The PDK used here is ASAP7 with modified .lib files: the timing, capacitance and power values were changed, while the .lef, .gds and wire RC files are unchanged. All results below are for the modified .lib, and differ from what the original PDK gives.

[config.mk]
export PLATFORM = asap7
export DESIGN_NAME = pulse_seq
export DESIGN_NICKNAME = d
export VERILOG_FILES = /design/src/rtl/pulse_seq_pkg.sv /design/src/rtl/pulse_seq_fifo.sv /design/src/rtl/pulse_seq.sv
export SDC_FILE = /design/constraint.sdc
export NUM_CORES = 1
export LEC_CHECK = 0
export ABC_AREA = 0
export BUFFER_PORTS_ARGS = -buffer_cell BUFx2_ASAP7_75t_R
export CAP_MARGIN = 20
export CORE_ASPECT_RATIO = 0.7
export CORE_UTILIZATION = 35
export CORNER = WC
export DETAILED_ROUTE_END_ITERATION = 8
export PLACE_DENSITY = 0.52
export SETUP_SLACK_MARGIN = 30.0
export SKIP_LAST_GASP = 1
export SLEW_MARGIN = 30
export SYNTH_ARGS = -nofsm -noshare
export SYNTH_HDL_FRONTEND = slang
export SYNTH_SLANG_ARGS = --single-unit
export TNS_END_PERCENT = 50
export WC_NLDM_LIB_FILES = /design/modified/asap7sc7p5t_AO_RVT_SS_nldm_211120.lib /design/modified/asap7sc7p5t_INVBUF_RVT_SS_nldm_220122.lib /design/modified/asap7sc7p5t_OA_RVT_SS_nldm_211120.lib /design/modified/asap7sc7p5t_SIMPLE_RVT_SS_nldm_211120.lib /design/modified/asap7sc7p5t_SEQ_RVT_SS_nldm_220123.lib
[constraint.sdc]
# times in ps, capacitances in fF
create_clock -name io_clk -period 1970 [get_ports io_clk]
set_clock_uncertainty 5 [all_clocks]
set_input_delay 197 -clock io_clk [delete_from_list [all_inputs] [get_ports io_clk]]
set_output_delay 197 -clock io_clk [all_outputs]
set_load 1 [all_outputs]
[src/rtl/pulse_seq_pkg.sv]
`default_nettype none
// ============================================================================
// Module   : pulse_seq_pkg
// Purpose  : Shared definitions for the pulse_seq sequencer. Holds the FSM
//            state encoding and the layout of a packed pulse descriptor.
//            Descriptor layout for a field width of W bits:
//              [0]          default level
//              [W:1]        trailing gap (cycles)
//              [2W:W+1]     pulse width (cycles)
//            Total descriptor width is 2*W+1 bits.
// Revision : 1.0 - initial release
// ============================================================================
package pulse_seq_pkg;

  typedef enum logic [1:0] {
    S_IDLE      = 2'd0,
    S_FIRE      = 2'd1,
    S_WAIT_DONE = 2'd2,
    S_GAP       = 2'd3
  } state_e;

  localparam int unsigned DESC_LEVEL_OFS = 0;
  localparam int unsigned DESC_GAP_OFS   = 1;

  // Bit offset of the pulse-width field for a given field width.
  function automatic int unsigned desc_width_ofs(input int unsigned ram_width);
    return ram_width + 1;
  endfunction

  // Total packed descriptor width for a given field width.
  function automatic int unsigned desc_total_width(input int unsigned ram_width);
    return 2 * ram_width + 1;
  endfunction

endpackage
`default_nettype wire

[src/rtl/pulse_seq_fifo.sv]
`default_nettype none
// ============================================================================
// Module   : pulse_seq_fifo
// Purpose  : Synchronous descriptor FIFO for pulse_seq. Registered full,
//            empty and occupancy flags. A push while full is accepted only
//            when a pop happens in the same cycle. flush_i empties the FIFO
//            and overrides push/pop.
// Ports    : clk_i    - clock
//            rst_ni   - asynchronous active-low reset
//            flush_i  - discard all entries
//            push_i   - write wdata_i (dropped when full and not popping)
//            wdata_i  - descriptor to write
//            pop_i    - remove head entry (ignored when empty)
//            rdata_o  - current head entry
//            full_o   - DEPTH entries held
//            empty_o  - no entries held
//            count_o  - occupancy
// Revision : 1.0 - initial release
// ============================================================================
module pulse_seq_fifo
  import pulse_seq_pkg::*;
#(
  parameter int unsigned WIDTH = desc_total_width(32),
  parameter int unsigned DEPTH = 8
) (
  input  logic                     clk_i,
  input  logic                     rst_ni,
  input  logic                     flush_i,
  input  logic                     push_i,
  input  logic [WIDTH-1:0]         wdata_i,
  input  logic                     pop_i,
  output logic [WIDTH-1:0]         rdata_o,
  output logic                     full_o,
  output logic                     empty_o,
  output logic [$clog2(DEPTH):0]   count_o
);

  localparam int unsigned AW = $clog2(DEPTH);
  localparam int unsigned CW = AW + 1;

  logic [WIDTH-1:0] mem_q [DEPTH];
  logic [AW-1:0]    wr_ptr_q, rd_ptr_q;
  logic [CW-1:0]    count_q, count_d;
  logic             full_q, empty_q;
  logic             pop_ok, push_ok;

  assign pop_ok  = pop_i & ~empty_q;
  // A full FIFO still accepts a write when the head leaves in the same cycle.
  assign push_ok = push_i & (~full_q | pop_ok);

  always_comb begin
    count_d = count_q;
    unique case ({push_ok, pop_ok})
      2'b10:   count_d = count_q + CW'(1);
      2'b01:   count_d = count_q - CW'(1);
      default: count_d = count_q;
    endcase
  end

  always_ff @(posedge clk_i or negedge rst_ni) begin
    if (!rst_ni) begin
      wr_ptr_q <= '0;
      rd_ptr_q <= '0;
      count_q  <= '0;
      full_q   <= 1'b0;
      empty_q  <= 1'b1;
    end else if (flush_i) begin
      wr_ptr_q <= '0;
      rd_ptr_q <= '0;
      count_q  <= '0;
      full_q   <= 1'b0;
      empty_q  <= 1'b1;
    end else begin
      if (push_ok) wr_ptr_q <= wr_ptr_q + AW'(1);
      if (pop_ok)  rd_ptr_q <= rd_ptr_q + AW'(1);
      count_q <= count_d;
      full_q  <= (count_d == CW'(DEPTH));
      empty_q <= (count_d == '0);
    end
  end

  // Storage needs no reset: entries are only read while counted as valid.
  always_ff @(posedge clk_i) begin
    if (push_ok && !flush_i) mem_q[wr_ptr_q] <= wdata_i;
  end

  assign rdata_o = mem_q[rd_ptr_q];
  assign full_o  = full_q;
  assign empty_o = empty_q;
  assign count_o = count_q;

endmodule
`default_nettype wire

[src/rtl/pulse_seq.sv]
`default_nettype none
// ============================================================================
// Module   : pulse_seq
// Purpose  : Programmable pulse-train sequencer in front of sigpulse.
//            Descriptors {width, gap, level} are queued in a FIFO; on start
//            each one fires a sigpulse strobe, waits for the completion
//            strobe, then idles for the programmed gap before the next.
// Config   : `define PULSE_SEQ_TIMEOUT_EN adds the TIMEOUT_MARGIN parameter,
//            a completion watchdog and the sticky timeout_err output.
// Ports    : io_clk / io_rst_n     - clock, async active-low reset
//            wr_en/wr_width/wr_gap/wr_level - descriptor push
//            start / abort         - playback control strobes
//            fifo_full/empty/count - FIFO status
//            wr_ovf                - sticky dropped-write flag
//            busy / seq_done       - sequencer status
//            sp_en, sp_pulseWidth, sp_defaultLevel, sp_dis - to sigpulse
//            sp_pulse_valid        - sigpulse completion strobe
//            timeout_err           - sticky watchdog flag (option only)
// Revision : 1.0 - initial release
// ============================================================================
module pulse_seq
  import pulse_seq_pkg::*;
#(
  parameter int unsigned _RAM_WIDTH = 32,
  parameter int unsigned DEPTH      = 8
`ifdef PULSE_SEQ_TIMEOUT_EN
  ,
  parameter int unsigned TIMEOUT_MARGIN = 16
`endif
) (
  input  logic                    io_clk,
  input  logic                    io_rst_n,
  input  logic                    wr_en,
  input  logic [_RAM_WIDTH-1:0]   wr_width,
  input  logic [_RAM_WIDTH-1:0]   wr_gap,
  input  logic                    wr_level,
  input  logic                    start,
  input  logic                    abort,
  output logic                    fifo_full,
  output logic                    fifo_empty,
  output logic [$clog2(DEPTH):0]  fifo_count,
  output logic                    wr_ovf,
  output logic                    busy,
  output logic                    seq_done,
  output logic                    sp_en,
  output logic [_RAM_WIDTH-1:0]   sp_pulseWidth,
  output logic                    sp_defaultLevel,
  output logic                    sp_dis,
`ifdef PULSE_SEQ_TIMEOUT_EN
  output logic                    timeout_err,
`endif
  input  logic                    sp_pulse_valid
);

  localparam int unsigned RW      = _RAM_WIDTH;
  localparam int unsigned DW      = desc_total_width(RW);
  localparam int unsigned WID_OFS = desc_width_ofs(RW);
  localparam logic [RW-1:0] G_ONE = RW'(1);

  // ---------------------------------------------------------------- FIFO
  logic          push, pop, flush;
  logic [DW-1:0] fifo_wdata, fifo_rdata;
  logic [RW-1:0] head_width, head_gap;
  logic          head_level;

  assign push       = wr_en & ~abort;
  assign fifo_wdata = {wr_width, wr_gap, wr_level};
  assign head_width = fifo_rdata[WID_OFS +: RW];
  assign head_gap   = fifo_rdata[DESC_GAP_OFS +: RW];
  assign head_level = fifo_rdata[DESC_LEVEL_OFS];

  pulse_seq_fifo #(
    .WIDTH (DW),
    .DEPTH (DEPTH)
  ) u_fifo (
    .clk_i   (io_clk),
    .rst_ni  (io_rst_n),
    .flush_i (flush),
    .push_i  (push),
    .wdata_i (fifo_wdata),
    .pop_i   (pop),
    .rdata_o (fifo_rdata),
    .full_o  (fifo_full),
    .empty_o (fifo_empty),
    .count_o (fifo_count)
  );

  // ---------------------------------------------------------------- FSM
  state_e        state_q, state_d;
  logic          sp_en_q, sp_en_d;
  logic          sp_dis_q, sp_dis_d;
  logic          seq_done_q, seq_done_d;
  logic          busy_q;
  logic          wr_ovf_q, wr_ovf_d;
  logic [RW-1:0] width_q, width_d;
  logic          level_q, level_d;
  logic [RW-1:0] gap_q, gap_d;
  logic [RW-1:0] gcnt_q, gcnt_d;
  logic          advance;

`ifdef PULSE_SEQ_TIMEOUT_EN
  localparam logic [RW:0] WD_ONE   = (RW + 1)'(1);
  localparam logic [RW:0] MARGIN_C = (RW + 1)'(TIMEOUT_MARGIN);
  logic [RW:0] wd_q, wd_d;
  logic        timeout_err_q, timeout_err_d;
`endif

  // A write is only an overflow if it was not absorbed by a same-cycle pop.
  assign wr_ovf_d = wr_ovf_q | (wr_en & ~abort & fifo_full & ~pop);

  always_comb begin
    state_d    = state_q;
    pop        = 1'b0;
    flush      = 1'b0;
    sp_en_d    = 1'b0;
    sp_dis_d   = 1'b0;
    seq_done_d = 1'b0;
    width_d    = width_q;
    level_d    = level_q;
    gap_d      = gap_q;
    gcnt_d     = gcnt_q;
    advance    = 1'b0;
`ifdef PULSE_SEQ_TIMEOUT_EN
    wd_d          = wd_q;
    timeout_err_d = timeout_err_q;
`endif

    if (abort) begin
      state_d  = S_IDLE;
      flush    = 1'b1;
      sp_dis_d = 1'b1;
    end else begin
      unique case (state_q)
        S_IDLE: advance = start;

        S_FIRE: begin
`ifdef PULSE_SEQ_TIMEOUT_EN
          if (wd_q != '0) wd_d = wd_q - WD_ONE;
`endif
          if (width_q != '0) begin
            state_d = S_WAIT_DONE;
          end else if (gap_q != '0) begin
            state_d = S_GAP;
            gcnt_d  = gap_q;
          end else begin
            advance = 1'b1;
          end
        end

        S_WAIT_DONE: begin
          if (sp_pulse_valid) begin
            if (gap_q != '0) begin
              state_d = S_GAP;
              gcnt_d  = gap_q;
            end else begin
              advance = 1'b1;
            end
          end
`ifdef PULSE_SEQ_TIMEOUT_EN
          else if (wd_q <= WD_ONE) begin
            state_d       = S_IDLE;
            flush         = 1'b1;
            sp_dis_d      = 1'b1;
            timeout_err_d = 1'b1;
          end else begin
            wd_d = wd_q - WD_ONE;
          end
`endif
        end

        // Counter is loaded with a non-zero gap, so it stops at 1.
        S_GAP: begin
          if (gcnt_q <= G_ONE) advance = 1'b1;
          else                 gcnt_d  = gcnt_q - G_ONE;
        end

        default: state_d = S_IDLE;
      endcase

      // End of a step: the head is popped and latched while entering FIRE,
      // so sp_en and its qualifiers appear together in the FIRE cycle.
      if (advance) begin
        if (!fifo_empty) begin
          state_d = S_FIRE;
          pop     = 1'b1;
          width_d = head_width;
          level_d = head_level;
          gap_d   = head_gap;
          sp_en_d = (head_width != '0);
`ifdef PULSE_SEQ_TIMEOUT_EN
          wd_d    = {1'b0, head_width} + MARGIN_C;
`endif
        end else begin
          state_d    = S_IDLE;
          seq_done_d = 1'b1;
        end
      end
    end
  end

  always_ff @(posedge io_clk or negedge io_rst_n) begin
    if (!io_rst_n) begin
      state_q    <= S_IDLE;
      sp_en_q    <= 1'b0;
      sp_dis_q   <= 1'b0;
      seq_done_q <= 1'b0;
      busy_q     <= 1'b0;
      wr_ovf_q   <= 1'b0;
      width_q    <= '0;
      level_q    <= 1'b0;
      gap_q      <= '0;
      gcnt_q     <= '0;
    end else begin
      state_q    <= state_d;
      sp_en_q    <= sp_en_d;
      sp_dis_q   <= sp_dis_d;
      seq_done_q <= seq_done_d;
      busy_q     <= (state_d != S_IDLE);
      wr_ovf_q   <= wr_ovf_d;
      width_q    <= width_d;
      level_q    <= level_d;
      gap_q      <= gap_d;
      gcnt_q     <= gcnt_d;
    end
  end

`ifdef PULSE_SEQ_TIMEOUT_EN
  always_ff @(posedge io_clk or negedge io_rst_n) begin
    if (!io_rst_n) begin
      wd_q          <= '0;
      timeout_err_q <= 1'b0;
    end else begin
      wd_q          <= wd_d;
      timeout_err_q <= timeout_err_d;
    end
  end

  assign timeout_err = timeout_err_q;
`endif

  assign wr_ovf          = wr_ovf_q;
  assign busy            = busy_q;
  assign seq_done        = seq_done_q;
  assign sp_en           = sp_en_q;
  assign sp_pulseWidth   = width_q;
  assign sp_defaultLevel = level_q;
  assign sp_dis          = sp_dis_q;

endmodule
`default_nettype wire

[asap7_excerpts/config.mk]
# Excerpt of asap7/config.mk
# A value set with ?= is a default, which the design's own settings replace.
export DONT_USE_CELLS          = *x1p*_ASAP7* *xp*_ASAP7*
export DONT_USE_CELLS          += SDF* ICG*
export IO_PLACER_H             ?= M4
export IO_PLACER_V             ?= M5
export PLACE_DENSITY ?= 0.60
export MIN_ROUTING_LAYER       ?= M2
export MIN_CLK_ROUTING_LAYER   ?= M4
export MAX_ROUTING_LAYER       ?= M7
[asap7_excerpts/tech.lef]
# Excerpt of asap7/lef/asap7_tech_1x_201209.lef
LAYER M2
  TYPE ROUTING ;
  DIRECTION HORIZONTAL ;
  WIDTH 0.018 ;
  PITCH 0.045 0.036 ;
END M2
LAYER M3
  TYPE ROUTING ;
  DIRECTION VERTICAL ;
  PITCH 0.036 ;
  WIDTH 0.018 ;
END M3
LAYER M4
  TYPE ROUTING ;
  DIRECTION HORIZONTAL ;
  PITCH 0.048 ;
  WIDTH 0.024 ;
END M4
LAYER M5
  TYPE ROUTING ;
  DIRECTION VERTICAL ;
  PITCH 0.048 ;
  WIDTH 0.024 ;
END M5
LAYER M6
  TYPE ROUTING ;
  DIRECTION HORIZONTAL ;
  PITCH 0.064 ;
  WIDTH 0.032 ;
END M6
LAYER M7
  TYPE ROUTING ;
  DIRECTION VERTICAL ;
  PITCH 0.064 ;
  WIDTH 0.032 ;
  TYPE ROUTING ;
  DIRECTION VERTICAL ;
END M7
# Excerpt of asap7/lef/asap7sc7p5t_28_R_1x_220121a.lef
SITE asap7sc7p5t
  CLASS CORE ;
  SIZE 0.054 BY 0.270 ;
END asap7sc7p5t
[asap7_excerpts/setRC.tcl]
# Excerpt of asap7/setRC.tcl
# kohm/um and fF/um, for estimates until the routed wires are extracted.
set_layer_rc -layer M2 -resistance 4.62311E-02 -capacitance 1.84542E-01
set_layer_rc -layer M3 -resistance 3.63251E-02 -capacitance 1.53955E-01
set_layer_rc -layer M4 -resistance 2.03083E-02 -capacitance 1.89434E-01
set_layer_rc -layer M5 -resistance 1.93005E-02 -capacitance 1.71593E-01
set_layer_rc -layer M6 -resistance 1.18619E-02 -capacitance 1.76146E-01
set_layer_rc -layer M7 -resistance 1.25311E-02 -capacitance 1.47030E-01
set_wire_rc -signal -resistance 3.23151E-02 -capacitance 1.73323E-01
set_wire_rc -clock -resistance 5.13971E-02 -capacitance 1.44549E-01
[asap7_excerpts/modified/cells.lib]
/* modified .lib (not the original values) */
/* Excerpt of the modified library that the flow read. It holds, for a selection of cell families,
   the type with the most total area after synthesis of run 1. It also covers part of the worst
   setup path after layout of run 1. Some of that path's arcs have their delay table, with only the
   index points near the path's slews and loads. Where several tables fit an arc's edges, the
   slowest sets its delay; tables that set no delay on this path are left out. The other tables are
   samples, cut to their first index points. All files have the units and conditions of the first.
   Other cells, attributes and tables are omitted. */
/* /design/modified/asap7sc7p5t_AO_RVT_SS_nldm_211120.lib (modified) */
library (asap7sc7p5t_AO_RVT_SS_nldm_211120) {
  delay_model : table_lookup;
  capacitive_load_unit (1,ff);
  leakage_power_unit : "1pW";
  time_unit : "1ps";
  voltage_unit : "1V";
  nom_voltage : 0.63;
  lu_table_template (delay_template_7x7_x1) {
    variable_1 : input_net_transition;
    variable_2 : total_output_net_capacitance;
  }
  power_lut_template (power_template_7x7_x1) {
    variable_1 : input_transition_time;
    variable_2 : total_output_net_capacitance;
  }
  cell (AO21x1_ASAP7_75t_R) {
    area : 0.08748;
    leakage_power () {
      value : 1404.1;
    }
    pin (Y) {
      direction : output;
      function : "(A1 * A2) + (B)";
      max_capacitance : 46.08;
      internal_power () {
        related_pin : "B";
        when : "(!A1 * !A2)";
        rise_power (power_template_7x7_x1) {
          index_1 ("5, 10");
          index_2 ("0.72, 1.44, 2.88");
          values ( \
            "0.14119, 0.145822, 0.149362", \
            "0.1371, 0.141911, 0.145786" \
          );
        }
      }
    }
    pin (A1) {
      direction : input;
      capacitance : 0.617407;
    }
    pin (A2) {
      direction : input;
      capacitance : 0.633902;
    }
    pin (B) {
      direction : input;
      capacitance : 0.634969;
    }
  }
  cell (AO32x2_ASAP7_75t_R) {
    area : 0.13122;
    pin (Y) {
      direction : output;
      function : "(A1 * A2 * A3) + (B1 * B2)";
      max_capacitance : 92.16;
      timing () {
        related_pin : "B1";
        timing_sense : positive_unate;
        timing_type : combinational;
        when : "(A1 * A2 * !A3 * B2)";
        cell_rise (delay_template_7x7_x1) {
          index_1 ("40, 80");
          index_2 ("2.88, 5.76");
          values ( \
            "70.0889, 83.5801", \
            "84.7963, 98.3259" \
          );
        }
      }
    }
    pin (A1) {
      direction : input;
      capacitance : 0.567847;
    }
    pin (A2) {
      direction : input;
      capacitance : 0.459966;
    }
    pin (A3) {
      direction : input;
      capacitance : 0.516654;
    }
    pin (B1) {
      direction : input;
      capacitance : 0.500365;
    }
    pin (B2) {
      direction : input;
      capacitance : 0.447972;
    }
  }
}
/* /design/modified/asap7sc7p5t_INVBUF_RVT_SS_nldm_220122.lib (modified) */
library (asap7sc7p5t_INVBUF_RVT_SS_nldm_211120) {
  lu_table_template (delay_template_7x7_x1) {
    variable_1 : input_net_transition;
    variable_2 : total_output_net_capacitance;
  }
  cell (BUFx2_ASAP7_75t_R) {
    area : 0.0729;
    leakage_power () {
      value : 1301.27;
    }
    pin (Y) {
      direction : output;
      function : "A";
      max_capacitance : 92.16;
    }
    pin (A) {
      direction : input;
      capacitance : 0.643255;
    }
  }
  cell (BUFx8_ASAP7_75t_R) {
    area : 0.17496;
    pin (Y) {
      direction : output;
      function : "A";
      max_capacitance : 368.64;
      timing () {
        related_pin : "A";
        timing_sense : positive_unate;
        timing_type : combinational;
        cell_rise (delay_template_7x7_x1) {
          index_1 ("40, 80, 160");
          index_2 ("11.52, 23.04");
          values ( \
            "84.7775, 101.962", \
            "106.606, 123.889", \
            "137.44, 155.124" \
          );
        }
      }
    }
    pin (A) {
      direction : input;
      capacitance : 1.01067;
    }
  }
  cell (INVx1_ASAP7_75t_R) {
    area : 0.04374;
    leakage_power () {
      value : 495.011;
    }
    pin (Y) {
      direction : output;
      function : "!A";
      max_capacitance : 46.08;
      timing () {
        related_pin : "A";
        timing_sense : negative_unate;
        timing_type : combinational;
        cell_rise (delay_template_7x7_x1) {
          index_1 ("5, 10");
          index_2 ("0.72, 1.44");
          values ( \
            "15.6989, 23.1048", \
            "18.4947, 25.9517" \
          );
        }
      }
    }
    pin (A) {
      direction : input;
      capacitance : 0.630855;
    }
  }
}
/* /design/modified/asap7sc7p5t_OA_RVT_SS_nldm_211120.lib (modified) */
library (asap7sc7p5t_OA_RVT_SS_nldm_211120) {
  lu_table_template (delay_template_7x7_x1) {
    variable_1 : input_net_transition;
    variable_2 : total_output_net_capacitance;
  }
  cell (OA211x2_ASAP7_75t_R) {
    area : 0.11664;
    leakage_power () {
      value : 2154.93;
    }
    pin (Y) {
      direction : output;
      function : "(A1 * B * C) + (A2 * B * C)";
      max_capacitance : 92.16;
    }
    pin (A1) {
      direction : input;
      capacitance : 0.402741;
    }
    pin (A2) {
      direction : input;
      capacitance : 0.428449;
    }
    pin (B) {
      direction : input;
      capacitance : 0.324798;
    }
    pin (C) {
      direction : input;
      capacitance : 0.333889;
    }
  }
  cell (OA31x2_ASAP7_75t_R) {
    area : 0.2187;
    pin (Y) {
      direction : output;
      function : "(A1 * B1) + (A2 * B1) + (A3 * B1)";
      max_capacitance : 92.16;
      timing () {
        related_pin : "A3";
        timing_sense : positive_unate;
        timing_type : combinational;
        cell_rise (delay_template_7x7_x1) {
          index_1 ("40, 80, 160");
          index_2 ("5.76, 11.52");
          values ( \
            "88.7715, 115.419", \
            "104.953, 131.6", \
            "128.083, 155.155" \
          );
        }
      }
    }
    pin (A1) {
      direction : input;
      capacitance : 0.730824;
    }
    pin (A2) {
      direction : input;
      capacitance : 0.734614;
    }
    pin (A3) {
      direction : input;
      capacitance : 0.89364;
    }
    pin (B1) {
      direction : input;
      capacitance : 0.414881;
    }
  }
}
/* /design/modified/asap7sc7p5t_SIMPLE_RVT_SS_nldm_211120.lib (modified) */
library (asap7sc7p5t_SIMPLE_RVT_SS_nldm_211120) {
  lu_table_template (delay_template_7x7_x1) {
    variable_1 : input_net_transition;
    variable_2 : total_output_net_capacitance;
  }
  power_lut_template (power_template_7x7_x1) {
    variable_1 : input_transition_time;
    variable_2 : total_output_net_capacitance;
  }
  cell (AND2x2_ASAP7_75t_R) {
    area : 0.08748;
    leakage_power () {
      value : 1874.52;
    }
    pin (Y) {
      direction : output;
      function : "(A * B)";
      max_capacitance : 92.16;
    }
    pin (A) {
      direction : input;
      capacitance : 0.398271;
    }
    pin (B) {
      direction : input;
      capacitance : 0.436445;
    }
  }
  cell (AND4x1_ASAP7_75t_R) {
    area : 0.10206;
    pin (Y) {
      direction : output;
      function : "(A * B * C * D)";
      max_capacitance : 46.08;
      timing () {
        related_pin : "C";
        timing_sense : positive_unate;
        timing_type : combinational;
        cell_rise (delay_template_7x7_x1) {
          index_1 ("20, 40, 80, 160");
          index_2 ("1.44, 2.88");
          values ( \
            "61.9095, 74.8665", \
            "66.4813, 79.3872", \
            "74.6291, 87.8814", \
            "87.459, 100.874" \
          );
        }
      }
    }
    pin (A) {
      direction : input;
      capacitance : 0.492224;
    }
    pin (B) {
      direction : input;
      capacitance : 0.454737;
    }
    pin (C) {
      direction : input;
      capacitance : 0.451505;
    }
    pin (D) {
      direction : input;
      capacitance : 0.468568;
    }
  }
  cell (AND4x2_ASAP7_75t_R) {
    area : 0.11664;
    pin (Y) {
      direction : output;
      function : "(A * B * C * D)";
      max_capacitance : 92.16;
      timing () {
        related_pin : "D";
        timing_sense : positive_unate;
        timing_type : combinational;
        cell_rise (delay_template_7x7_x1) {
          index_1 ("80, 160");
          index_2 ("11.52, 23.04");
          values ( \
            "123.66, 168.505", \
            "135.897, 181.082" \
          );
        }
      }
    }
    pin (A) {
      direction : input;
      capacitance : 0.491207;
    }
    pin (B) {
      direction : input;
      capacitance : 0.454029;
    }
    pin (C) {
      direction : input;
      capacitance : 0.450799;
    }
    pin (D) {
      direction : input;
      capacitance : 0.466528;
    }
  }
  cell (FAx1_ASAP7_75t_R) {
    area : 0.20412;
    leakage_power () {
      value : 2270.52;
    }
    pin (CON) {
      direction : output;
      function : "(!A * !B) + (!A * !CI) + (!B * !CI)";
      max_capacitance : 46.08;
      timing () {
        related_pin : "A";
        timing_sense : negative_unate;
        timing_type : combinational;
        cell_rise (delay_template_7x7_x1) {
          index_1 ("5, 10");
          index_2 ("0.72, 1.44");
          values ( \
            "29.3143, 38.6923", \
            "31.0267, 40.4333" \
          );
        }
      }
    }
    pin (SN) {
      direction : output;
      function : "(A * B * !CI) + (A * !B * CI) + (!A * B * CI) + (!A * !B * !CI)";
      max_capacitance : 46.08;
    }
    pin (A) {
      direction : input;
      capacitance : 1.86638;
    }
    pin (B) {
      direction : input;
      capacitance : 2.04214;
    }
    pin (CI) {
      direction : input;
      capacitance : 1.54967;
    }
  }
  cell (NAND2x1_ASAP7_75t_R) {
    area : 0.08748;
    leakage_power () {
      value : 1070.89;
    }
    pin (Y) {
      direction : output;
      function : "(!A) + (!B)";
      max_capacitance : 46.08;
      timing () {
        related_pin : "A";
        timing_sense : negative_unate;
        timing_type : combinational;
        cell_rise (delay_template_7x7_x1) {
          index_1 ("5, 10");
          index_2 ("0.72, 1.44, 2.88");
          values ( \
            "22.4933, 29.6257, 43.5898", \
            "24.9641, 32.1576, 46.1797" \
          );
        }
      }
    }
    pin (A) {
      direction : input;
      capacitance : 1.17462;
    }
    pin (B) {
      direction : input;
      capacitance : 1.17404;
    }
  }
  cell (NOR2x1_ASAP7_75t_R) {
    area : 0.08748;
    leakage_power () {
      value : 784.467;
    }
    pin (Y) {
      direction : output;
      function : "(!A * !B)";
      max_capacitance : 46.08;
      timing () {
        related_pin : "B";
        timing_sense : negative_unate;
        timing_type : combinational;
        cell_fall (delay_template_7x7_x1) {
          index_1 ("160, 320");
          index_2 ("0.72, 1.44, 2.88");
          values ( \
            "50.3547, 63.4467, 84.0375", \
            "70.4065, 88.1697, 116.629" \
          );
        }
      }
      internal_power () {
        related_pin : "B";
        rise_power (power_template_7x7_x1) {
          index_1 ("5, 10, 20");
          index_2 ("0.72, 1.44, 2.88");
          values ( \
            "0.320523, 0.325188, 0.327749", \
            "0.311929, 0.317525, 0.322205", \
            "0.304996, 0.309548, 0.316536" \
          );
        }
      }
    }
    pin (A) {
      direction : input;
      capacitance : 0.883793;
    }
    pin (B) {
      direction : input;
      capacitance : 0.898315;
    }
  }
  cell (OR3x1_ASAP7_75t_R) {
    area : 0.08748;
    leakage_power () {
      value : 853.235;
    }
    pin (Y) {
      direction : output;
      function : "(A) + (B) + (C)";
      max_capacitance : 46.08;
      timing () {
        related_pin : "A";
        timing_sense : positive_unate;
        timing_type : combinational;
        cell_rise (delay_template_7x7_x1) {
          index_1 ("5, 10, 20");
          index_2 ("0.72, 1.44");
          values ( \
            "20.7909, 26.0579", \
            "22.6757, 27.9687", \
            "26.4345, 31.6994" \
          );
        }
      }
    }
    pin (A) {
      direction : input;
      capacitance : 0.488769;
    }
    pin (B) {
      direction : input;
      capacitance : 0.454704;
    }
    pin (C) {
      direction : input;
      capacitance : 0.455167;
    }
  }
  cell (TIEHIx1_ASAP7_75t_R) {
    area : 0.04374;
    leakage_power () {
      value : 1.19623;
    }
    pin (H) {
      direction : output;
      function : "1";
    }
  }
  cell (XNOR2x2_ASAP7_75t_R) {
    area : 0.16038;
    leakage_power () {
      value : 3312.76;
    }
    pin (Y) {
      direction : output;
      function : "(A * B) + (!A * !B)";
      max_capacitance : 92.16;
      timing () {
        related_pin : "A";
        timing_sense : positive_unate;
        timing_type : combinational;
        when : "B";
        cell_rise (delay_template_7x7_x1) {
          index_1 ("5, 10, 20");
          index_2 ("1.44, 2.88, 5.76");
          values ( \
            "47.6943, 56.4963, 71.7047", \
            "49.6737, 58.4788, 73.6886", \
            "53.5748, 62.3638, 77.5783" \
          );
        }
      }
    }
    pin (A) {
      direction : input;
      capacitance : 0.839038;
    }
    pin (B) {
      direction : input;
      capacitance : 0.798676;
    }
  }
}
/* /design/modified/asap7sc7p5t_SEQ_RVT_SS_nldm_220123.lib (modified) */
library (asap7sc7p5t_SEQ_RVT_SS_nldm_220123) {
  lu_table_template (delay_template_7x7) {
    variable_1 : input_net_transition;
    variable_2 : total_output_net_capacitance;
  }
  power_lut_template (passive_power_template_7x1) {
    variable_1 : input_transition_time;
  }
  cell (DFFASRHQNx1_ASAP7_75t_R) {
    area : 0.37908;
    pin (QN) {
      direction : output;
      function : "IQN";
      max_capacitance : 46.08;
      timing () {
        related_pin : "CLK";
        timing_sense : non_unate;
        timing_type : rising_edge;
        cell_rise (delay_template_7x7) {
          index_1 ("40, 80, 160");
          index_2 ("1.44, 2.88, 5.76");
          values ( \
            "144.07, 164.286, 197.769", \
            "160.419, 180.639, 214.122", \
            "183.556, 203.755, 237.216" \
          );
        }
      }
    }
    pin (CLK) {
      direction : input;
      capacitance : 0.407943;
    }
    pin (D) {
      direction : input;
      capacitance : 0.496142;
    }
    pin (RESETN) {
      direction : input;
      capacitance : 0.661783;
    }
    pin (SETN) {
      direction : input;
      capacitance : 0.964825;
    }
    ff (IQN,IQNN) {
      clear : "!SETN";
      clocked_on : "CLK";
      next_state : "!D";
      preset : "!RESETN";
    }
  }
  cell (DFFHQNx1_ASAP7_75t_R) {
    area : 0.2916;
    leakage_power () {
      value : 2077.84;
    }
    pin (QN) {
      direction : output;
      function : "IQN";
      max_capacitance : 46.08;
    }
    pin (CLK) {
      direction : input;
      capacitance : 0.41984;
      internal_power () {
        when : "(!D * !QN)";
        fall_power (passive_power_template_7x1) {
          index_1 ("5, 10");
          values ( \
            "0.460328, 0.458183" \
          );
        }
      }
    }
    pin (D) {
      direction : input;
      capacitance : 0.493242;
    }
    ff (IQN,IQNN) {
      clocked_on : "CLK";
      next_state : "!D";
    }
  }
}
Results with the modified .lib:
## Use of the excerpt's cells after synthesis of run 1

Cells by type:

| cell type | number | area (um^2) |
|---|---|---|
| DFFHQNx1 | 520 | 151.632 |
| AO21x1 | 688 | 60.186 |
| NOR2x1 | 535 | 46.802 |
| DFFASRHQNx1 | 116 | 43.973 |
| OA211x2 | 221 | 25.777 |
| NAND2x1 | 190 | 16.621 |
| BUFx2 | 164 | 11.956 |
| INVx1 | 261 | 11.416 |
| OR3x1 | 117 | 10.235 |
| AND2x2 | 99 | 8.661 |
| AND4x1 | 23 | 2.347 |
| XNOR2x2 | 5 | 0.802 |
| AND4x2 | 4 | 0.467 |
| OA31x2 | 1 | 0.219 |
| FAx1 | 1 | 0.204 |
| AO32x2 | 1 | 0.131 |
| TIEHIx1 | 1 | 0.044 |
| other types (21) | 338 | 38.520 |
| total | 3285 | 429.993 |

## Worst setup path after layout of run 1, arc by arc

Loads are pin plus wire capacitance. Wire resistance can move a delay away from a plain table lookup.

| start of the path | value |
|---|---|
| path type | flip-flop to flip-flop |
| launch clock arrival | 298.5 ps |

Arc by arc:

| cell type | pins | transitions | wire delay to the input (ps) | input transition (ps) | load (fF) | arc delay (ps) | output arrival (ps) |
|---|---|---|---|---|---|---|---|
| DFFASRHQNx1 | CLK -> QN | rise -> rise | 0.0 | 52.5 | 5.65 | 201.0 | 499.5 |
| AND4x1 | C -> Y | rise -> rise | 0.8 | 152.5 | 1.72 | 88.8 | 589.1 |
| AND3x1 | A -> Y | rise -> rise | 0.2 | 46.7 | 1.04 | 54.7 | 643.9 |
| AND4x1 | C -> Y | rise -> rise | 0.1 | 29.3 | 2.60 | 74.1 | 718.1 |
| AO32x2 | B1 -> Y | rise -> rise | 0.8 | 59.2 | 3.27 | 78.8 | 797.7 |
| OA31x2 | A3 -> Y | rise -> rise | 0.5 | 44.8 | 8.01 | 100.7 | 899.0 |
| AND4x2 | D -> Y | rise -> rise | 1.0 | 96.5 | 19.43 | 153.9 | 1053.9 |
| BUFx6f | A -> Y | rise -> rise | 4.8 | 190.7 | 15.22 | 120.7 | 1179.4 |
| BUFx8 | A -> Y | rise -> rise | 4.5 | 83.3 | 14.58 | 110.5 | 1294.4 |
| BUFx12 | A -> Y | rise -> rise | 4.1 | 67.8 | 21.03 | 100.4 | 1399.0 |
| BUFx3 | A -> Y | rise -> rise | 8.0 | 72.3 | 20.05 | 137.2 | 1544.2 |
| NOR2x1 | B -> Y | rise -> fall | 5.2 | 178.7 | 0.95 | 57.0 | 1606.4 |
| AO21x1 | B -> Y | fall -> fall | 0.1 | 58.9 | 0.52 | 49.4 | 1655.9 |

| end of the path | value |
|---|---|
| arrival time | 1656.0 ps |
| required time | 2236.8 ps |
| path slack | 580.8 ps |

Results with the modified .lib:
==> impl_metrics.csv, run 1 <==
group,metric,value,unit
routing,drc,0,
critical_path,critPathMaxFanout,22,
critical_path,endpoint_kind,"flop",
routing,wl_per_cell,2.57,um
finish,nNetsFinal,3602,
hold_path,whs_path_depth,3,
clocking,cts_setup_buffers,0,
routing,route.m4.wl,604,um
grt,grt_pass1_vias,24500,
sta,relSlewSlack,33.8,%
placement,place_ws,550,ps
routing,route.m3.wl,4110,um
synthesis,synth_top_area_cell,"DFFHQNx1",
power,p_leak,4270,nW
synthesis,synthCells,3285,
critical_path,worstReg2RegStart,"gcnt_q[11]",
sta,fin_crit,1389,ps
synthesis,synthTopCellsByCount,"AO21x1 (688), NOR2x1 (535), DFFHQNx1 (520)",
sta,slew_viol_final,0,
critical_path,r2r_cells,12,
finish,area_growth_syn_to_layout,9.46,%
placement,dp_hpwl,6500,um
clocking,clockBufferDepth,3,
routing,firstDrtPassIters,4,
finish,nFillCells,6062,
die,chipHeight,31.3,um
critical_path,setup.worst_path.class,"reg -> reg",
routing,avgViaCountPerCell,7.60,
sta,timing.final.ws_setup,581,ps
synthesis,async_flop_share,18.2,%
routing,via_count,29100,
critical_path,crit_arrival,1656,ps
critical_path,start_kind,"flop",
synthesis,synth-seq-area-share,45.5,%
sta,fmaxAchievable,720,MHz
clocking,cts_tree,"built",
clocking,clk_pin_slew_worst_paths,56,ps
power,p_per_area,2780,nW/um2
clocking,h-tree-depth,1,
synthesis,yosys.area_share.adder,0.0475,%
hold_path,min_from,"wr_gap[19]",
sta,finalCritPeriodShare,70.5,%
synthesis,synth_top_area_share,35.3,%
synthesis,ys_warn_count,1,
die,dieWidth,43.9,um
grt,grt-ovfl-total,0,
hold_path,whs_endpoint,"u_fifo.mem_q[5][20]",
clocking,cts_num_sinks,636,
synthesis,synth_compound_area_share,23.4,%
routing,routed_wl,9810,um
die,num_rows,108,
routing,drtIter0Drc,653,
grt,grt_max_degree,83,
routing,ant_nets,0,
synthesis,synth_comb_area_leader,"compound AO/OA/AOI/OAI gates",
clocking,ctsHoldBuffers,98,
sta,rsz0062_at_grt,"no",
critical_path,critPathRequiredTime,2237,ps
sta,tns,0,ps
synthesis,ys_types,38,
finish,diodes,0,
hold_path,min_path_type,"in -> reg",
clocking,cts_root_buffer,"BUFx8",
clocking,cts-buffers-inserted,30,
synthesis,postSynthAreaPerCell,0.131,um2
finish,layout-drive-gt1-share,22.6,%
die,io_pins,115,
run_status,status,"complete, no violations",
power,ir_drop,1.24,mV
grt,grt_use_total,8.25,%
synthesis,netlist_top_cells_area,"DFFHQNx1 (35%), AO21x1 (14%), NOR2x1 (11%)",
die,start_util,35.2,%
die,core,1220,um2
flow_run,cap_violations,0,
critical_path,regToRegEndpoint,"u_fifo.mem_q[1][47]",
synthesis,synth_flop_cell,"DFFHQNx1",
synthesis,syn_area,430,um2
routing,wl_m2,4950,um
sta,setup_violations,0,
die,dieArea,1370,um2
clocking,clk_latency,304,ps
sta,tightest_slew,212,ps
placement,place_congestion,0.548,
synthesis,synth-simple-area-share,22.9,%
synthesis,ys_seq_elements,636,
synthesis,synth_most_common_cell,"AO21x1",
grt,grt_pass1_wl,14500,um
placement,port_buffers,114,
sta,hold_viol_final,0,
critical_path,worst-r2r-setup-slack,581,ps
synthesis,synth-xor-area-share,0.186,%
[power breakdown]
group	internal [mW]	switching (mW)
combinational	0.345	0.147
sequential	0.507	0.0867
clock	0.116	0.104
[area by class of cell]
class	instances	area [um2]	area share, %
sequential	636	196	41.6
inverter	261	11.5	2.45
timing repair buffer	343	38.2	8.11
clock inverter	14	1.22	0.260
clock buffer	41	11.2	2.37
multi-input combinational	2142	200	42.5
tie	116	5.07	1.08
tap	271	7.90	1.68
[metal layers]
| metal | GRT usage, % | part of all wire [%] | up-vias |
|---|---|---|---|
| M4 | 1.63 | 6.2 | 136 |
| M5 | 1.01 | 1.6 | 2 |
| M1 | - | - | 11400 |
| M3 | 14.6 | 42 | 1083 |
| M2 | 23.3 | 50 | 16500 |
| M7 | 0 | 0 | - |
| M6 | 0 | 0.010 | 0 |
[cell families after synthesis]
kind of cell             after synthesis
adder cells (fa/ha/maj)                1
AND/OR/NAND/NOR                     1110
flip-flops                           636
AO/OA/AOI/OAI                       1026
buffers and inverters                506
other                                  1
XOR/XNOR                               5
[sequential cells by signal, summed over array words and instances, names as in the netlist, 2 cells and up]
signal and count:
u_fifo.count_o 4, gcnt_q 32, u_fifo.rd_ptr_q 3, u_fifo.wr_ptr_q 3
sp_pulseWidth 32, state_q 2, gap_q 32, u_fifo.mem_q 520
[critical path, stage by stage, from the launching register on]
cell and delay [ps]:
DFFASRHQNx1 201, AND4x1 89, AND3x1 55, AND4x1 74, AO32x2 79, OA31x2 101
AND4x2 154, BUFx6f 121, BUFx8 111, BUFx12 100, BUFx3 137, NOR2x1 57
AO21x1 49
[how the worst max path moves through the flow]
stage                     slack, ps                  end       start  depth (start not counted)
after floorplan                1054        u_fifo.full_o  state_q[1]                         12
after global placement          664   u_fifo.mem_q[1][0]       abort                         11
after detailed placement        550  u_fifo.mem_q[1][47]       abort                         13
after CTS                       592  u_fifo.mem_q[1][47]  gcnt_q[11]                         12
after global routing            543  u_fifo.mem_q[1][47]  gcnt_q[11]                         12
final                           581  u_fifo.mem_q[1][47]  gcnt_q[11]                         12
[metrics by stage]
| stage | utilization, % | cell area [um2] | total power [mW] | hold slack [ps] | std cells |
|---|---|---|---|---|---|
| after global placement | 35.6 | 434 | 1.09 | 125 | 3590 |
| after floorplan | - | 435 | 1.04 | 114 | 3400 |
| after CTS | 38.0 | 464 | 1.31 | 0.142 | 3787 |
| after detailed placement | 36.4 | 444 | 1.09 | 124 | 3634 |
| final | 38.6 | 471 | 1.31 | 13.1 | 3824 |
| after global routing | 38.6 | 471 | 1.35 | 0.617 | 3824 |
[layout by cell type (no fill, tap or decap), types with 33 or more instances in the layout]
cell type and instances:
BUFx2 219, OA211x2 221, AO21x1 688, AND2x2 99, OR2x2 47, INVx1 261
NAND2x1 190, TIEHIx1 116, OR3x1 117, AND3x1 72, DFFHQNx1 520, DFFASRHQNx1 116
NOR2x1 535, BUFx6f 35, BUFx16f 33
No activity file was read; power rests on OpenSTA's default activity.
==> run 2, diff against run 1 <==
- clock period: 1970 -> 1410 ps (I/O delays scaled with it)
Results with the modified .lib:
==> run 2 against run 1 <==
Against the previous run: via count grew 1.0%; highest routed layer is now M5; largest power group unchanged; sequential share of layout area fell by 0.20 points; flip-flop and latch count unchanged; fmax increased by 11%; routed wire length rose by 1.8%; critical endpoint is now u_fifo.mem_q[5][47].
==> impl_metrics.csv, run 2 (synthesized netlist as in run 1, its figures left out) <==
group,metric,value,unit
critical_path,endpoint_kind,"flop",
die,dieArea,1370,um2
finish,area_growth_syn_to_layout,10.0,%
grt,gr-usage-m4,1.58,%
clocking,clockBufferDepth,3,
die,dieWidth,43.9,um
die,io_pins,115,
power,ir_drop,1.86,mV
clocking,cts_root_buffer,"BUFx8",
critical_path,slowest_delay,186,ps
finish,layout-drive-gt1-share,23.7,%
power,p_leak,4240,nW
clocking,cts_setup_buffers,0,
power,finalPower,1.82,mW
grt,grt-ovfl-total,0,
routing,avgViaCountPerCell,7.58,
flow_run,cap_violations,0,
critical_path,crit_top_cell,"AND4x1",
hold_path,whs_endpoint,"u_fifo.mem_q[2][16]",
grt,grt_use_m2,24.3,%
die,core,1220,um2
hold_path,whs_path_depth,4,
sta,finalCritPeriodShare,88.7,%
routing,drtIter0Drc,669,
routing,routed_wl,9990,um
power,seq_power_share,45.6,%
sta,setup_violations,0,
die,start_util,35.2,%
finish,most-common-layout-cells,"AO21x1 (688), NOR2x1 (535), DFFHQNx1 (520)",
hold_path,min_from,"wr_gap[15]",
sta,slew_viol_final,0,
power,cellInternalPower,1.34,mW
sta,rsz0062_at_grt,"no",
critical_path,critPathRequiredTime,1672,ps
critical_path,setup.worst_path.class,"reg -> reg",
grt,grt_pass1_vias,24800,
sta,tns,0,ps
grt,busiest_layer,"M2",
routing,firstDrtPassIters,5,
sta,relSlewSlack,31.3,%
finish,nNetsFinal,3650,
die,chipHeight,31.3,um
routing,via_count,29400,
critical_path,path_cells,"AND4x1, AND5x1, AND4x1, AO32x2, OA31x2, AND4x1, BUFx10, BUFx24, BUFx24, BUFx3, NOR2x1, AO21x1, BUFx2",
placement,dp_hpwl,6230,um
clocking,cts_num_sinks,636,
grt,grt_max_degree,86,
clocking,h-tree-depth,1,
finish,diodes,0,
sta,fin_crit,1251,ps
power,p_clk_share,16.1,%
die,num_rows,108,
placement,place_congestion,0.547,
power,p_per_area,3850,nW/um2
power,comb_power_share,38.3,%
power,power_switching,0.473,mW
critical_path,critPathMaxFanout,31,
critical_path,critPathSlowestCell,"DFFASRHQNx1",
run_status,status,"complete, no violations",
clocking,clk_latency,292,ps
placement,place_area,441,um2
routing,wl_per_cell,2.58,um
routing,drc,0,
critical_path,worst-r2r-setup-slack,159,ps
sta,fmaxAchievable,799,MHz
sta,hold_viol_final,0,
finish,final_common_cell,"AO21x1",
finish,regMostFlops,"u_fifo.mem_q",
routing,ant_nets,0,
finish,largest_reg_flops,520,
hold_path,min_path_type,"in -> reg",
clocking,clk_pin_slew_worst_paths,54,ps
finish,final_area,473,um2
grt,grt_pass1_wl,14800,um
finish,stdcell_count,3871,
grt,use_m3,14.7,%
critical_path,r2r_cells,13,
clocking,cts_tree,"built",
sta,hold_slack,15.1,ps
critical_path,start_kind,"flop",
placement,dp_cells,3609,
critical_path,crit_arrival,1513,ps
critical_path,worstReg2RegStart,"gcnt_q[2]",
grt,grt_use_total,8.48,%
sta,tightest_slew,220,ps
power,p_sw_share,26.0,%
critical_path,regToRegEndpoint,"u_fifo.mem_q[5][47]",
placement,port_buffers,114,
clocking,cts-buffers-inserted,29,
## run 2: routing by layer
layer | share of wire (%) | routed length (um)
M2 | 50 | 5020
M3 | 41 | 4120
M4 | 6.6 | 658
M5 | 1.9 | 186
M6 | 0 | 0
M7 | 0 | 0
## run 2: power groups by stage
stage | clock network, mW | logic [mW] | registers (mW)
finish | 0.293 | 0.698 | 0.831
global route | 0.310 | 0.729 | 0.842
CTS | 0.298 | 0.693 | 0.831
detailed placement | 0 | 0.678 | 0.850
global placement | 0 | 0.672 | 0.852
floorplan | 0 | 0.618 | 0.836
## run 2: worst max path at each step
stage | start | endpoint | cells after the start | slack [ps]
5_1_grt | gcnt_q[2] | u_fifo.mem_q[5][47] | 13 | 115
4_1_cts | sp_pulseWidth[15] | u_fifo.mem_q[5][47] | 13 | 181
3_3_place_gp | abort | u_fifo.mem_q[0][28] | 10 | 308
6_report | gcnt_q[2] | u_fifo.mem_q[5][47] | 13 | 159
3_5_place_dp | abort | u_fifo.mem_q[5][47] | 13 | 229
2_1_floorplan | state_q[1] | u_fifo.full_o | 12 | 494
## run 2: what timing repair did
item | 4_1_cts | 5_1_grt
endpoints found under the hold margin | 594 | 2
hold buffers | 183 | 2
endpoints found under the setup margin | 0 | 0
## run 2: final cells by class
cell class / count / area (um2)
clock buffers: 39 / 10.3
tie cells: 116 / 5.07
inverters: 261 / 11.6
flip-flops and latches: 636 / 196
repair buffers: 392 / 41.0
well taps: 271 / 7.90
multi-input cells: 2142 / 200
fillers: 6057 / 747
clock inverters: 14 / 1.55
## run 2: stage by stage
step / setup slack, ps / utilization (%)
2_1_floorplan: 494 / -
3_3_place_gp: 308 / 35.7
3_5_place_dp: 229 / 36.2
4_1_cts: 181 / 38.2
5_1_grt: 115 / 38.8
6_report: 159 / 38.8
## run 2: worst max-delay path, delay by kind of cell (launching register included)
family	cells	cell delay, ps
AOI/OAI and AO/OA	3	229
and+or+nand+nor	5	357
buffers and inverters	5	408
DFF	1	186
==> run 3, diff against run 2 <==
- CORE_MARGIN: unset -> 3
- CTS_BUF_LIST: unset -> BUFx2_ASAP7_75t_R
Results with the modified .lib:
==> run 3 against run 2 <==
Against the previous run: sequential share of layout area shrank 1.4 points; cell count increased by 10%; first-iteration DRC count rose by 16%; cell area up 3.5%; critical endpoint is now sp_en; largest cell class unchanged.
==> impl_metrics.csv, run 3 (synthesized netlist as in run 1, its figures left out) <==
group,metric,value,unit
critical_path,r2r_cells,13,
grt,grt-ovfl-total,0,
clocking,cts_tree,"built",
placement,dp_hpwl,6790,um
routing,wl_per_cell,2.50,um
power,finalPower,1.79,mW
grt,grt_pass1_wl,15700,um
clocking,ctsHoldBuffers,417,
hold_path,min_path_type,"in -> reg",
sta,finalCritPeriodShare,91.2,%
placement,place_area,440,um2
clocking,clockBufferDepth,3,
critical_path,start_kind,"flop",
finish,area_growth_syn_to_layout,13.9,%
sta,tightest_slew,214,ps
routing,drtIter0Drc,775,
power,ir_drop,0.893,mV
placement,dp_cells,3610,
finish,largest_reg_flops,520,
sta,setup_violations,0,
sta,relSlewSlack,33.2,%
routing,routed_wl,10700,um
sta,tns,0,ps
flow_run,cap_violations,0,
sta,hold_slack,60.0,ps
routing,route.m3.wl,4300,um
routing,drc,0,
hold_path,whs_endpoint,"u_fifo.mem_q[2][4]",
finish,diodes,0,
routing,route.m4.wl,773,um
die,dieArea,1690,um2
sta,fmaxAchievable,778,MHz
routing,via_count,31100,
routing,ant_nets,0,
finish,final_area,490,um2
placement,port_buffers,114,
die,dieWidth,47.9,um
clocking,clk_pin_slew_worst_paths,82,ps
critical_path,crit_arrival,1654,ps
critical_path,worst-r2r-setup-slack,125,ps
die,core,1210,um2
clocking,h-tree-depth,3,
finish,most-common-layout-cells,"BUFx2 (689), AO21x1 (688), NOR2x1 (535)",
finish,final_common_cell,"BUFx2",
hold_path,whs_path_depth,7,
hold_path,min_from,"wr_gap[3]",
run_status,status,"complete, no violations",
critical_path,critPathRequiredTime,1778,ps
finish,regMostFlops,"u_fifo.mem_q",
clocking,clk_latency,391,ps
critical_path,critPathMaxFanout,65,
die,num_rows,107,
critical_path,worstReg2RegStart,"u_fifo.rd_ptr_q[0]",
routing,avgViaCountPerCell,7.31,
clocking,cts-buffers-inserted,90,
sta,fin_crit,1285,ps
sta,hold_viol_final,0,
critical_path,setup.worst_path.class,"reg -> reg",
placement,place_congestion,0.560,
sta,rsz0062_at_grt,"no",
die,start_util,35.6,%
finish,stdcell_count,4259,
die,chipHeight,35.3,um
power,p_per_area,3650,nW/um2
power,p_leak,4270,nW
grt,grt_max_degree,128,
clocking,cts_num_sinks,636,
finish,layout-drive-gt1-share,30.0,%
clocking,cts_root_buffer,"BUFx2",
grt,grt_use_total,7.30,%
finish,nNetsFinal,3992,
critical_path,endpoint_kind,"flop",
clocking,cts_setup_buffers,0,
die,io_pins,115,
grt,grt_pass1_vias,26800,
routing,wl_m2,5300,um
sta,slew_viol_final,0,
routing,firstDrtPassIters,4,
critical_path,regToRegEndpoint,"sp_en",
run 3: cell count changes in the layout (fill, tap and decap cells not counted), sizes merged:
| cell | change |
|---|---|
| BUF | +350 |
| CKINVDC | -2 |
| INV | +43 |
run 3: worst max path at each step:
stage                             from                   to  depth (start not counted)
floorplan                   state_q[1]        u_fifo.full_o                         12
global placement                 abort  u_fifo.mem_q[4][46]                         10
detailed placement               abort  u_fifo.mem_q[2][25]                         12
CTS                  sp_pulseWidth[29]  u_fifo.mem_q[2][26]                         11
global route        u_fifo.rd_ptr_q[0]                sp_en                         13
finish              u_fifo.rd_ptr_q[0]                sp_en                         13
run 3: per-stage QoR:
stage | setup WS [ps] | utilization [%]
global route | 101 | 40.5
CTS | 188 | 39.8
detailed placement | 261 | 36.4
floorplan | 494 | -
finish | 125 | 40.5
global placement | 279 | 36.0
run 3: layer usage:
| layer | track usage (%) | part of all wire, % |
|---|---|---|
| M2 | 20.1 | 50 |
| M3 | 12.4 | 40 |
| M4 | 1.91 | 7.3 |
| M5 | 1.36 | 2.7 |
| M6 | 0 | 0 |
| M7 | 0 | 0 |
run 3: area by class of cell:
cell class	count	area, um2
fillers	6398	719
flip-flops and latches	636	196
multi-input cells	2142	200
inverters	261	11.5
clock buffers	108	7.87
well taps	268	7.81
repair buffers	673	59.1
tie cells	116	5.07
clock inverters	55	2.58
run 3: critical path, stage by stage (launching register included):
cell	delay [ps]
DFFASRHQNx1	187
BUFx3	91
BUFx2	79
BUFx24	81
BUFx24	89
BUFx24	123
BUFx6f	134
NAND2x1	37
OA211x2	89
OR3x1	57
AO22x1	58
AO221x1	57
OR4x1	66
OA21x2	54
run 3: report_power, final:
group | leakage [nW] | switching (mW) | internal, mW
clock | 86.9 | 0.148 | 0.0805
combinational | 2900 | 0.220 | 0.503
sequential | 1280 | 0.122 | 0.710
total | 4270 | 0.490 | 1.29
